### config.mk
export PLATFORM = asap7
export DESIGN_NAME = prom_read_ctrl
export DESIGN_NICKNAME = d
export VERILOG_FILES = /design/src/rtl/prom_read_ctrl.sv
export SDC_FILE = /design/constraint.sdc
export NUM_CORES = 1
export LEC_CHECK = 0
export ABC_AREA = 1
export BUFFER_PORTS_ARGS = -buffer_cell BUFx2_ASAP7_75t_R
export CAP_MARGIN = 20
export CORE_UTILIZATION = 60
export CORNER = BC
export DETAILED_ROUTE_END_ITERATION = 12
export PLACE_DENSITY = 0.82
export SLEW_MARGIN = 20
export SYNTH_ARGS = -nofsm -noshare
export SYNTH_HDL_FRONTEND = slang
export SYNTH_SLANG_ARGS = --single-unit
### constraint.sdc
# times in ps, capacitances in fF
create_clock -name clk -period 384 [get_ports clk]
set_clock_uncertainty 15 [all_clocks]
set_input_delay 19.2 -clock clk [delete_from_list [all_inputs] [get_ports clk]]
set_output_delay 19.2 -clock clk [all_outputs]
set_load 5 [all_outputs]
### src/rtl/prom_read_ctrl.sv
// prom_read_ctrl: SPI (mode 0) read-command engine for a serial configuration
// flash. On start it issues READ (0x03) + 24-bit address, then clocks in
// len+1 bytes, delivering each on data/data_valid, and finishes with a
// chip-select hold, a deselect gap and a one-cycle done pulse.
//
// Ports
//   clk, reset        system clock, asynchronous active-high reset
//   start, addr, len  request (accepted only in IDLE); len = bytes-1
//   busy              high from the cycle after acceptance to frame end
//   data, data_valid  last received byte and its one-cycle strobe
//   done              one-cycle pulse in the first IDLE cycle after a frame
//   SPICLK, SPIMOSI, SPIMISO, cs_prom_n   flash pins
module prom_read_ctrl #(
  parameter int CLK_DIV   = 2,  // SPICLK half-period in clk cycles (1..255)
  parameter int DESEL_CYC = 5   // cs_prom_n high time after a frame
) (
  input  logic        clk,
  input  logic        reset,
  input  logic        start,
  input  logic [23:0] addr,
  input  logic [7:0]  len,
  output logic        busy,
  output logic [7:0]  data,
  output logic        data_valid,
  output logic        done,
  input  logic        SPIMISO,
  output logic        SPICLK,
  output logic        SPIMOSI,
  output logic        cs_prom_n
);

  typedef enum logic [2:0] {IDLE, CS_SETUP, CMD, DATA, CS_HOLD, DESEL} state_t;

  state_t      state_q, state_d;
  logic [15:0] cnt;       // cycles within a half-period / deselect gap
  logic [10:0] bit_cnt;   // bits completed in CMD or DATA
  logic [7:0]  len_q;
  logic [30:0] cmd_sr;    // command bits still to be shifted after the current one
  logic [6:0]  rx_sr;
  logic        sclk_q, mosi_q, dv_q, done_q;
  logic [7:0]  data_q;

  logic [31:0] cmd_w;
  logic        half_end, shifting, fall, last_cmd, last_data, desel_end;

  assign cmd_w     = {8'h03, addr};
  assign half_end  = (cnt == 16'(CLK_DIV - 1));
  assign shifting  = (state_q == CMD) || (state_q == DATA);
  // the edge that ends a high half-period: SPICLK falls, MISO is sampled,
  // MOSI advances
  assign fall      = shifting && half_end && sclk_q;
  assign last_cmd  = (bit_cnt[4:0] == 5'd31);
  assign last_data = (bit_cnt == {len_q, 3'b111});
  assign desel_end = (cnt == 16'(DESEL_CYC - 1));

  always_ff @(posedge clk or posedge reset) begin
    if (reset) state_q <= IDLE;
    else       state_q <= state_d;
  end

  always_comb begin
    state_d = state_q;
    case (state_q)
      IDLE:     if (start)                 state_d = CS_SETUP;
      CS_SETUP: if (half_end)              state_d = CMD;
      CMD:      if (fall && last_cmd)      state_d = DATA;
      DATA:     if (fall && last_data)     state_d = CS_HOLD;
      CS_HOLD:  if (half_end)              state_d = DESEL;
      DESEL:    if (desel_end)             state_d = IDLE;
      default:                             state_d = IDLE;
    endcase
  end

  always_ff @(posedge clk or posedge reset) begin
    if (reset) begin
      cnt     <= '0;
      bit_cnt <= '0;
      len_q   <= '0;
      cmd_sr  <= '0;
      rx_sr   <= '0;
      sclk_q  <= 1'b0;
      mosi_q  <= 1'b0;
      dv_q    <= 1'b0;
      done_q  <= 1'b0;
      data_q  <= '0;
    end else begin
      dv_q   <= 1'b0;
      done_q <= (state_q == DESEL) && desel_end;

      if (state_d != state_q || state_q == IDLE || (shifting && half_end))
        cnt <= '0;
      else
        cnt <= cnt + 16'd1;

      // SPICLK only runs in CMD/DATA; each phase change ends a half-period
      if (shifting && half_end) sclk_q <= ~sclk_q;
      else if (!shifting)       sclk_q <= 1'b0;

      if (state_d != state_q) bit_cnt <= '0;
      else if (fall)          bit_cnt <= bit_cnt + 11'd1;

      if (state_q == IDLE && start) begin
        len_q  <= len;
        cmd_sr <= cmd_w[30:0];
        mosi_q <= cmd_w[31];
      end

      if (state_q == CMD && fall) begin
        mosi_q <= last_cmd ? 1'b0 : cmd_sr[30];
        cmd_sr <= {cmd_sr[29:0], 1'b0};
      end

      if (state_q == DATA && fall) begin
        rx_sr <= {rx_sr[5:0], SPIMISO};
        if (bit_cnt[2:0] == 3'd7) begin
          data_q <= {rx_sr, SPIMISO};
          dv_q   <= 1'b1;
        end
      end
    end
  end

  assign busy       = (state_q != IDLE);
  assign cs_prom_n  = (state_q == IDLE) || (state_q == DESEL);
  assign SPICLK     = sclk_q;
  assign SPIMOSI    = mosi_q;
  assign data       = data_q;
  assign data_valid = dv_q;
  assign done       = done_q;

endmodule

==> impl_metrics.json, run 1 <==
{
  "status": "finished, final reports clean",
  "finalSetupViolations": 0,
  "rsz0062_at_grt": "no",
  "clk_latency_ps": 48,
  "holdWs_ps": 1.51,
  "synth.distinct_cells": 30,
  "ant_nets": 0,
  "cts_buffer_depth": 2,
  "vias": 4770,
  "place_area_um2": 77.8,
  "peakVddDrop_uv": 3520,
  "endpoint_kind": "flop",
  "cts_resized": 0,
  "die_h_um": 12.8,
  "fin_nets": 718,
  "place_congestion": 0.558,
  "pin_count": 50,
  "start_util": 0.618,
  "utilization": 0.761,
  "critPathLaunchType": "flop",
  "synth_warnings": 1,
  "area_growth_pct": 23.2,
  "grt_overflow": 0,
  "cts_tree": "done",
  "arrival_ps": 339,
  "min_period_ps": 320,
  "totalWireLength_um": 1190,
  "viasPerCell": 6.24,
  "grt_use_total": 0.0923,
  "htreeDepth": 3,
  "fmax_mhz": 3130,
  "wire_per_inst_um": 1.55,
  "grt_pass1_vias": 4541,
  "cp_max_fo": 14,
  "drtPass1Iterations": 4,
  "drive_gt1_frac": 0.297,
  "rows": 39,
  "cts_buffers": 9,
  "ys_seq_elements": 88,
  "dieWidth_um": 12.8,
  "hold_violations": 0,
  "final_area_um2": 85.7,
  "post-route-period-util": 0.832,
  "clkSinkCount": 88,
  "powerDensity_mw_per_mm2": 5850,
  "slew_headroom": 0.460,
  "critical_path_class": "flop to flop",
  "drv_slew": 0,
  "dr.first_iter.drc_count": 169,
  "design.die.area_um2": 163,
  "portBuffers": 49,
  "clk_transition_reported_paths_ps": 21,
  "final_cells": 765,
  "finalSetupTns_ps": 0,
  "coreArea_um2": 113,
  "avgSynthCellArea_um2": 0.147,
  "post-route-drc-count": 0,
  "grt_max_degree": 53,
  "hp-class": "input pin to flop",
  "synth_area_um2": 69.5,
  "worst_slew_pin_slew_ps": 173,
  "diodes": 0,
  "dp_cells": 671,
  "required_ps": 403,
  "p_leak_uw": 0.0426,
  "synthCells": 472,
  "synth_seq_area_share": 0.480,
  "grt_pass1_wl_um": 2020,
  "dp_hpwl_um": 785,
  "cts-root-buf": "BUFx4",
  "maxCapViolCount": 0
}
power by group:
group          total, uW  switching, uW  internal (uW)
clock network        258            117            141
registers            202              0            202
logic               40.9           22.7           18.2
through the flow:
stage | power (uW) | setup slack, ps
6_report | 501 | 64.4
5_1_grt | 516 | 51.8
4_1_cts | 502 | 67.2
3_5_place_dp | 234 | 69.5
3_3_place_gp | 234 | 76.3
2_1_floorplan | 224 | 103
layout make-up:
| cell class | instances | area (um^2) |
|---|---|---|
| fillers | 524 | 26.9 |
| well taps | 78 | 2.27 |
| multi-input cells | 276 | 30.5 |
| flip-flops and latches | 88 | 33.4 |
| repair buffers | 130 | 9.58 |
| clock buffers | 14 | 2.03 |
| inverters | 89 | 3.95 |
| tie cells | 88 | 3.85 |
| clock inverters | 2 | 0.175 |
cell usage after synthesis:
cell         instances  share of area
XNOR2x2              9          0.021
NAND2x2              2         0.0042
BUFx3                1         0.0013
INVx2                3         0.0025
AO21x1              28          0.035
AND2x2              12          0.015
NAND2x1             27          0.034
NOR2x1              63          0.079
BUFx2               13          0.014
AO32x1               7          0.012
AND5x1               1         0.0017
INVx1               86          0.054
OR2x2                1         0.0013
AND2x4               1         0.0021
TIEHIx1              1        0.00063
NOR3x1               8          0.018
DFFASRHQNx1         88           0.48
AND3x1              37          0.047
BUFx12f              1         0.0038
AND4x1               1         0.0015
AO221x1             24          0.050
XOR2x2              16          0.037
NOR2x2              13          0.027
NAND3x1             12          0.028
AO22x1               1         0.0019
BUFx6f               3         0.0063
OR3x1                1         0.0013
AOI21x1              4         0.0067
AOI22x1              2         0.0042
OAI21x1              6          0.010
repair_timing:
action,in CTS,in global routing
setup endpoints to repair,0,0
hold buffers,78,0
setup buffers,0,0
endpoints found under the hold margin,72,0
cells in the final DEF (no fill, tap or decap):
cell type and count:
AND2x2 12, AND2x4 1, AND3x1 37, AND4x1 1
AND5x1 1, AO21x1 28, AO221x1 24, AO22x1 1
AO32x1 7, AOI21x1 4, AOI22x1 2, BUFx12 4
BUFx2 127, BUFx3 2, BUFx4 9, BUFx6f 1
BUFx8 1, DFFASRHQNx1 88, INVx1 85, INVx2 4
INVx3 1, INVx5 1, NAND2x1 27, NAND2x2 2
NAND3x1 12, NOR2x1 63, NOR2x2 13, NOR3x1 8
OAI21x1 6, OR2x2 1, OR3x1 1, TIEHIx1 88
XNOR2x2 9, XOR2x2 16
cell families (layout without fill, tap and decap cells):
| kind of cell | after synthesis | after routing | synth area share |
|---|---|---|---|
| and+or+nand+nor | 179 | 179 | 0.260 |
| buffers and inverters | 107 | 235 | 0.0816 |
| DFF | 88 | 88 | 0.480 |
| AOI/OAI and AO/OA | 72 | 72 | 0.120 |
| xor gates and xnor gates | 25 | 25 | 0.0577 |
| other | 1 | 88 | 0.000629 |
flip-flops by register name (all words and copies together) (netlist names):
register    cells
SPICLK          1
SPIMOSI         1
bit_cnt        11
cmd_sr         31
cnt            16
data            8
data_valid      1
done            1
len_q           8
rx_sr           7
state_q         3
final timing paths:
| path | startpoint | endpoint | slack, ps | cells past startpoint |
|---|---|---|---|---|
| worst max-delay path | cnt[5]$_DFF_PP0_ | cnt[12]$_DFF_PP0_ | 64 | 11 |
| worst min-delay path | len[0] | len_q[0]$_DFFE_PP0P_ | 2 | 5 |
| worst max register to register | cnt[5]$_DFF_PP0_ | cnt[12]$_DFF_PP0_ | 64 | 11 |
| worst min register to register | cmd_sr[25]$_DFFE_PP0P_ | cmd_sr[25]$_DFFE_PP0P_ | 25 | 1 |
| max in group asynchronous | reset | cnt[9]$_DFF_PP0_ | 268 | 4 |
| min in group asynchronous | reset | cmd_sr[23]$_DFFE_PP0P_ | 3 | 3 |
critical path, cell delays in order, from the launching register on:
cell and delay (ps):
DFFASRHQNx1 59, NAND2x1 21, NOR2x2 17, NAND3x1 17, NOR2x2 16, NAND2x2 21, OAI21x1 13, NAND2x1 14
OAI21x1 11, AOI21x1 32, NAND2x2 45, NOR2x2 13
per-layer routing:
layer | share of wire | routed length (um) | track usage | up-vias
M1 | - | - | - | 1843
M2 | 0.37 | 435 | 0.214 | 2610
M3 | 0.52 | 620 | 0.192 | 275
M4 | 0.078 | 93 | 0.0185 | 42
M5 | 0.030 | 35 | 0.0286 | 0
M6 | 0 | 0 | 0 | 0
M7 | 0 | 0 | 0 | -
(Power assumes the default switching activity.)
==> inputs of run 2 (changes only) <==
--- a/config.mk
+++ b/config.mk
@@ -5,13 +5,13 @@
 export SDC_FILE = /design/constraint.sdc
 export NUM_CORES = 1
 export LEC_CHECK = 0
-export ABC_AREA = 1
+export ABC_AREA = 0
 export BUFFER_PORTS_ARGS = -buffer_cell BUFx2_ASAP7_75t_R
 export CAP_MARGIN = 20
-export CORE_UTILIZATION = 60
+export CORE_UTILIZATION = 59
 export CORNER = BC
 export DETAILED_ROUTE_END_ITERATION = 12
-export PLACE_DENSITY = 0.82
+export PLACE_DENSITY = 0.81
 export SLEW_MARGIN = 20
 export SYNTH_ARGS = -nofsm -noshare
 export SYNTH_HDL_FRONTEND = slang
==> constraint.sdc (replaced) <==
# times in ps, capacitances in fF
create_clock -name clk -period 295 [get_ports clk]
set_clock_uncertainty 15 [all_clocks]
set_input_delay 14.75 -clock clk [delete_from_list [all_inputs] [get_ports clk]]
set_output_delay 14.75 -clock clk [all_outputs]
set_load 5 [all_outputs]
==> run 2 against run 1 <==
Sequential cell count unchanged. Highest routed layer unchanged. Largest cell class unchanged. Sequential share of layout area is 0.19 points higher. Sequential power increased to 3.4 times the previous value. Largest power group is now registers. Maximum frequency up 14%. Cell count shrank 1.2%. Combinational power grew to 17 times the previous value.
==> impl_metrics.json, run 2 <==
{
  "critical_path_class": "flop to flop",
  "place_congestion": 0.533,
  "htreeDepth": 3,
  "dr_wl_m3_um": 706,
  "cts_buffers": 9,
  "viasPerCell": 6.57,
  "dr.first_iter.drc_count": 147,
  "dp_hpwl_um": 823,
  "status": "finished, final reports clean",
  "peakVddDrop_uv": 9310,
  "clk_transition_reported_paths_ps": 31,
  "wire_per_inst_um": 1.73,
  "yosysTopAreaCell": "DFFASRHQNx1",
  "final_area_um2": 85.3,
  "top_regs": "cmd_sr x31, cnt x16, bit_cnt x11",
  "dr_wl_m4_um": 104,
  "hold_violations": 0,
  "finalSetupTns_ps": 0,
  "yosysMostFrequentCell": "DFFASRHQNx1",
  "arrival_ps": 302,
  "coreArea_um2": 108,
  "post-route-period-util": 0.951,
  "setup_ws_ps": 14.4,
  "grt_max_degree": 49,
  "synth.distinct_cells": 26,
  "worst_slew_pin_slew_ps": 127,
  "final_common_cell": "BUFx2",
  "cts_setup_buffers": 0,
  "min_period_ps": 281,
  "area_growth_pct": 29.4,
  "finalSetupViolations": 0,
  "diodes": 0,
  "required_ps": 316,
  "start_util": 0.610,
  "n_fill_cell": 484,
  "avgSynthCellArea_um2": 0.158,
  "endpoint_kind": "flop",
  "cts_buffer_depth": 2,
  "critPathLaunchType": "flop",
  "synthDominantCellAreaShare": 0.506,
  "synth_area_leaders": "DFFASRHQNx1, OAI21x1, NAND2x1",
  "drive_gt1_frac": 0.425,
  "top_layer": "M5",
  "rsz0062_at_grt": "no",
  "fin_nets": 711,
  "synthCells": 418,
  "drv_slew": 0,
  "synth_ff_type": "DFFASRHQNx1",
  "synth_area_um2": 65.9,
  "cts-root-buf": "BUFx2",
  "drtPass1Iterations": 3,
  "wl_m2_um": 448,
  "fmax_mhz": 3560,
  "ant_nets": 0,
  "holdWs_ps": 6.59,
  "totalWireLength_um": 1310,
  "dieWidth_um": 12.6,
  "design.die.area_um2": 158,
  "regMostFlops": "cmd_sr",
  "ys_seq_elements": 88,
  "synth_common_cells": "DFFASRHQNx1, NAND2x1, OA21x2",
  "cts_resized": 0,
  "finalPower_uw": 1620,
  "powerDensity_mw_per_mm2": 19000,
  "grt_pass1_wl_um": 2190,
  "maxCapViolCount": 0,
  "portBuffers": 49,
  "grt_use_total": 0.104,
  "cp_max_fo": 13,
  "synth_warnings": 1,
  "grt_pass1_vias": 4770,
  "hp-class": "input pin to flop",
  "largest_reg_flops": 31,
  "vias": 4968,
  "die_h_um": 12.6,
  "post-route-drc-count": 0,
  "mostFrequentLayoutCells": "BUFx2, DFFASRHQNx1, TIEHIx1, NAND2x1, OA21x2",
  "cts_tree": "done",
  "p_leak_uw": 0.0453,
  "grt_overflow": 0,
  "pin_count": 50,
  "place_area_um2": 75.5,
  "synth_seq_area_share": 0.506,
  "rows": 38,
  "clk_latency_ps": 51,
  "ys_async_sr_fraction": 1.00,
  "slew_headroom": 0.604,
  "clkSinkCount": 88,
  "post-place-ws_ps": 23.5
}
==> run 2: cell count changes after synthesis, moves of 15 or more <==
cell / change
NOR2x1: -51
OAI21x1: +30
AND3x1: -15
AND4x1: +25
INVx1: -63
NAND2x1: +19
OA21x2: +38
AO221x1: -24
AO21x1: -25
OR3x1: +15
==> run 2: logic make-up (layout without fill, tap and decap cells) <==
kind of cell	count (synthesis)	count (layout)	share of synthesized area
xor+xnor	25	25	0.0609
buf+inv	44	219	0.0396
compound gates	95	95	0.158
flops	88	88	0.506
other cells	1	88	0.000664
simple gates	165	165	0.234
==> run 2: final timing paths <==
path	startpoint	endpoint	slack, ps	cells past startpoint
max reg2reg	cnt[1]$_DFF_PP0_	cnt[0]$_DFF_PP0_	14	6
min reg2reg	cmd_sr[29]$_DFFE_PP0P_	cmd_sr[30]$_DFFE_PP0P_	21	1
min in group asynchronous	reset	rx_sr[5]$_DFFE_PP0P_	9	6
max in group asynchronous	reset	cmd_sr[15]$_DFFE_PP0P_	180	7
max	cnt[1]$_DFF_PP0_	cnt[0]$_DFF_PP0_	14	6
min	start	state_q[0]$_DFF_PP0_	7	4
==> run 2: area by class of cell <==
type / instances / area (um^2) / area share
clock buffer: 11 / 1.06 / 0.0125
clock inverter: 5 / 0.452 / 0.00530
inverter: 23 / 1.02 / 0.0120
multi-input combinational: 285 / 29.9 / 0.350
sequential: 88 / 33.4 / 0.391
tap: 76 / 2.22 / 0.0260
tie: 88 / 3.85 / 0.0451
timing repair buffer: 180 / 13.4 / 0.158
==> run 2: critical path: stages, from the launching register on <==
cell         delay, ps
DFFASRHQNx1         60
AND4x1              32
AND4x1              43
AND4x1              25
OA21x2              19
OR4x1               38
AND4x2              32
==> run 2: stage by stage <==
step                      std cells   util
after floorplan                 505      -
after CTS                       755  0.789
after global placement          627  0.699
after global routing            756  0.789
final                           756  0.789
after detailed placement        627  0.699
==> run 2: layer usage <==
layer	vias up	global-route usage
M3	286	0.225
M7	-	0
M1	1871	-
M4	53	0.0165
M2	2758	0.226
M6	0	0
M5	0	0.0379
==> run 2: power breakdown <==
group / switching, uW / internal, uW / total, uW
clock: 162 / 92.2 / 255
combinational: 337 / 345 / 681
sequential: 129 / 557 / 687
==> run 2: repair_timing <==
action,4_1_cts,5_1_grt
hold buffers,112,1
endpoints found under the setup margin,0,0
hold endpoints to repair,74,1
==> inputs of run 3 (changes only) <==
==> constraint.sdc (replaced) <==
# times in ps, capacitances in fF
create_clock -name clk -period 315 [get_ports clk]
set_clock_uncertainty 15 [all_clocks]
set_input_delay 15.75 -clock clk [delete_from_list [all_inputs] [get_ports clk]]
set_output_delay 15.75 -clock clk [all_outputs]
set_load 5 [all_outputs]
==> run 3 against run 2 <==
The flow now finishes with violations (hold timing). Largest power group unchanged. Count of clock-buffer cells in the layout rose by 4. Sequential cell count did not move. Sequential share of layout area rose by 0.38 points. Worst hold slack got worse by 9.2 ps. Cell count fell by 1.6%. Non-clock buffer count fell by 12. Wire length fell by 3.9%. Maximum frequency fell by 3.8%. Critical path type unchanged. Critical endpoint is now cnt[15]$_DFF_PP0_. Register-to-register slack improved by 9 ps. Design area fell by 0.96%. Sequential power fell by 6.6%.
==> impl_metrics.json, run 3 (synthesized netlist as in run 2, its figures left out) <==
{
  "status": "complete, but fails checks",
  "violations": "hold timing",
  "dr.first_iter.drc_count": 74,
  "cts_setup_buffers": 0,
  "design.die.area_um2": 158,
  "crit_path_end": "cnt[15]$_DFF_PP0_",
  "arrival_ps": 314,
  "fin_nets": 699,
  "grt_max_degree": 49,
  "startpoint": "cnt[3]$_DFF_PP0_",
  "hold_violations": 4,
  "drtPass1Iterations": 4,
  "powerDensity_mw_per_mm2": 18100,
  "cts_tree": "done",
  "dp_cells": 618,
  "viasPerCell": 6.56,
  "utilization": 0.782,
  "dieWidth_um": 12.6,
  "netSwitchingPower_uw": 570,
  "fmax_mhz": 3430,
  "coreArea_um2": 108,
  "diodes": 0,
  "drive_gt1_frac": 0.415,
  "min_period_ps": 292,
  "cts-root-buf": "BUFx2",
  "clk_transition_reported_paths_ps": 28,
  "totalWireLength_um": 1260,
  "clk_latency_ps": 50,
  "largest_reg_flops": 31,
  "grt_overflow": 0,
  "n_fill_cell": 464,
  "finalSetupTns_ps": 0,
  "finalSetupViolations": 0,
  "cts_buffers": 9,
  "grt_use_total": 0.0990,
  "ant_nets": 0,
  "grt_pass1_wl_um": 2110,
  "dr_wl_m4_um": 123,
  "worst_slew_pin_slew_ps": 143,
  "multi_input_area_um2": 29.9,
  "maxCapViolCount": 0,
  "rsz0062_at_grt": "no",
  "hp-class": "input pin to asynchronous set/reset pin",
  "endpoint_kind": "flop",
  "pwr-share-clk": 0.164,
  "p_leak_uw": 0.0440,
  "wire_per_inst_um": 1.69,
  "pin_count": 50,
  "area_growth_pct": 28.2,
  "intPower_uw": 958,
  "portBuffers": 49,
  "die_h_um": 12.6,
  "post-route-drc-count": 0,
  "cts_resized": 0,
  "rows": 38,
  "post-route-period-util": 0.926,
  "slew_headroom": 0.552,
  "start_util": 0.610,
  "drv_slew": 0,
  "cts_buffer_depth": 2,
  "regMostFlops": "cmd_sr",
  "holdWs_ps": -2.57,
  "r2r-end": "cnt[15]$_DFF_PP0_",
  "seq_area_um2": 33.4,
  "p_seq_frac": 0.420,
  "top_regs": "cmd_sr x31, cnt x16, bit_cnt x11",
  "vias": 4881,
  "finalPower_uw": 1530,
  "cp_max_fo": 5,
  "comb_power_share": 0.416,
  "wl_m2_um": 434,
  "dr_wl_m3_um": 665,
  "final_common_cell": "BUFx2",
  "mostFrequentLayoutCells": "BUFx2, DFFASRHQNx1, TIEHIx1, NAND2x1, OA21x2",
  "r2r_start": "cnt[3]$_DFF_PP0_",
  "r2r_slack_ps": 23,
  "reg2reg_depth": 6,
  "switching_share": 0.373,
  "place_congestion": 0.529,
  "critical_path_class": "flop to flop",
  "grt_pass1_vias": 4593,
  "htreeDepth": 3,
  "dp_hpwl_um": 789,
  "final_cells": 744,
  "critPathLaunchType": "flop",
  "peakVddDrop_uv": 8180,
  "required_ps": 337,
  "clkSinkCount": 88
}
-- run 3: critical path: stages, from the launching register on --
cell and delay [ps]:
DFFASRHQNx1 55, OR5x1 45, OR5x1 49, OR5x1 47, OR3x2 29, XOR2x2 25
AND2x2 14
-- run 3: final cells by class --
cell class | instances | area share
flip-flops and latches | 88 | 0.395
inverters | 23 | 0.0121
clock inverters | 1 | 0.00104
tie cells | 88 | 0.0456
repair buffers | 168 | 0.148
clock buffers | 15 | 0.0185
multi-input cells | 285 | 0.354
well taps | 76 | 0.0262
-- run 3: power by group through the flow --
| stage | Clock [uW] | Combinational, uW | Sequential [uW] |
|---|---|---|---|
| 6_report | 250 | 636 | 642 |
| 5_1_grt | 263 | 661 | 650 |
| 4_1_cts | 251 | 629 | 640 |
| 3_5_place_dp | 0 | 571 | 651 |
| 3_3_place_gp | 0 | 563 | 648 |
| 2_1_floorplan | 0 | 527 | 639 |
-- run 3: routing by layer --
metal  GRT usage  vias to the layer above  part of all wire
M5        0.0270                        2             0.027
M2         0.227                     2681              0.34
M7             0                        -                 0
M3         0.206                      303              0.53
M6             0                        0                 0
M1             -                     1847                 -
M4        0.0251                       48             0.098
-- run 3: worst min path at each step --
stage	startpoint	end	depth (start not counted)
detailed placement	len[3]	len_q[3]$_DFFE_PP0P_	2
finish	reset	data[5]$_DFFE_PP0P_	4
global placement	len[0]	len_q[0]$_DFFE_PP0P_	2
floorplan	len[0]	len_q[0]$_DFFE_PP0P_	1
CTS	reset	data[5]$_DFFE_PP0P_	4
global route	reset	data[5]$_DFFE_PP0P_	4
-- run 3: stage by stage --
step / instance area (um^2) / setup WS (ps)
after floorplan: 69.7 / 29.5
after global placement: 74.8 / 34.4
after detailed placement: 74.8 / 28.3
after CTS: 84.4 / 23.6
after global routing: 84.4 / 16.7
final: 84.4 / 23.4
-- run 3: repair_timing --
item,CTS,global route
hold endpoints to repair,74,0
hold buffers,110,0
endpoints found under the setup margin,0,0
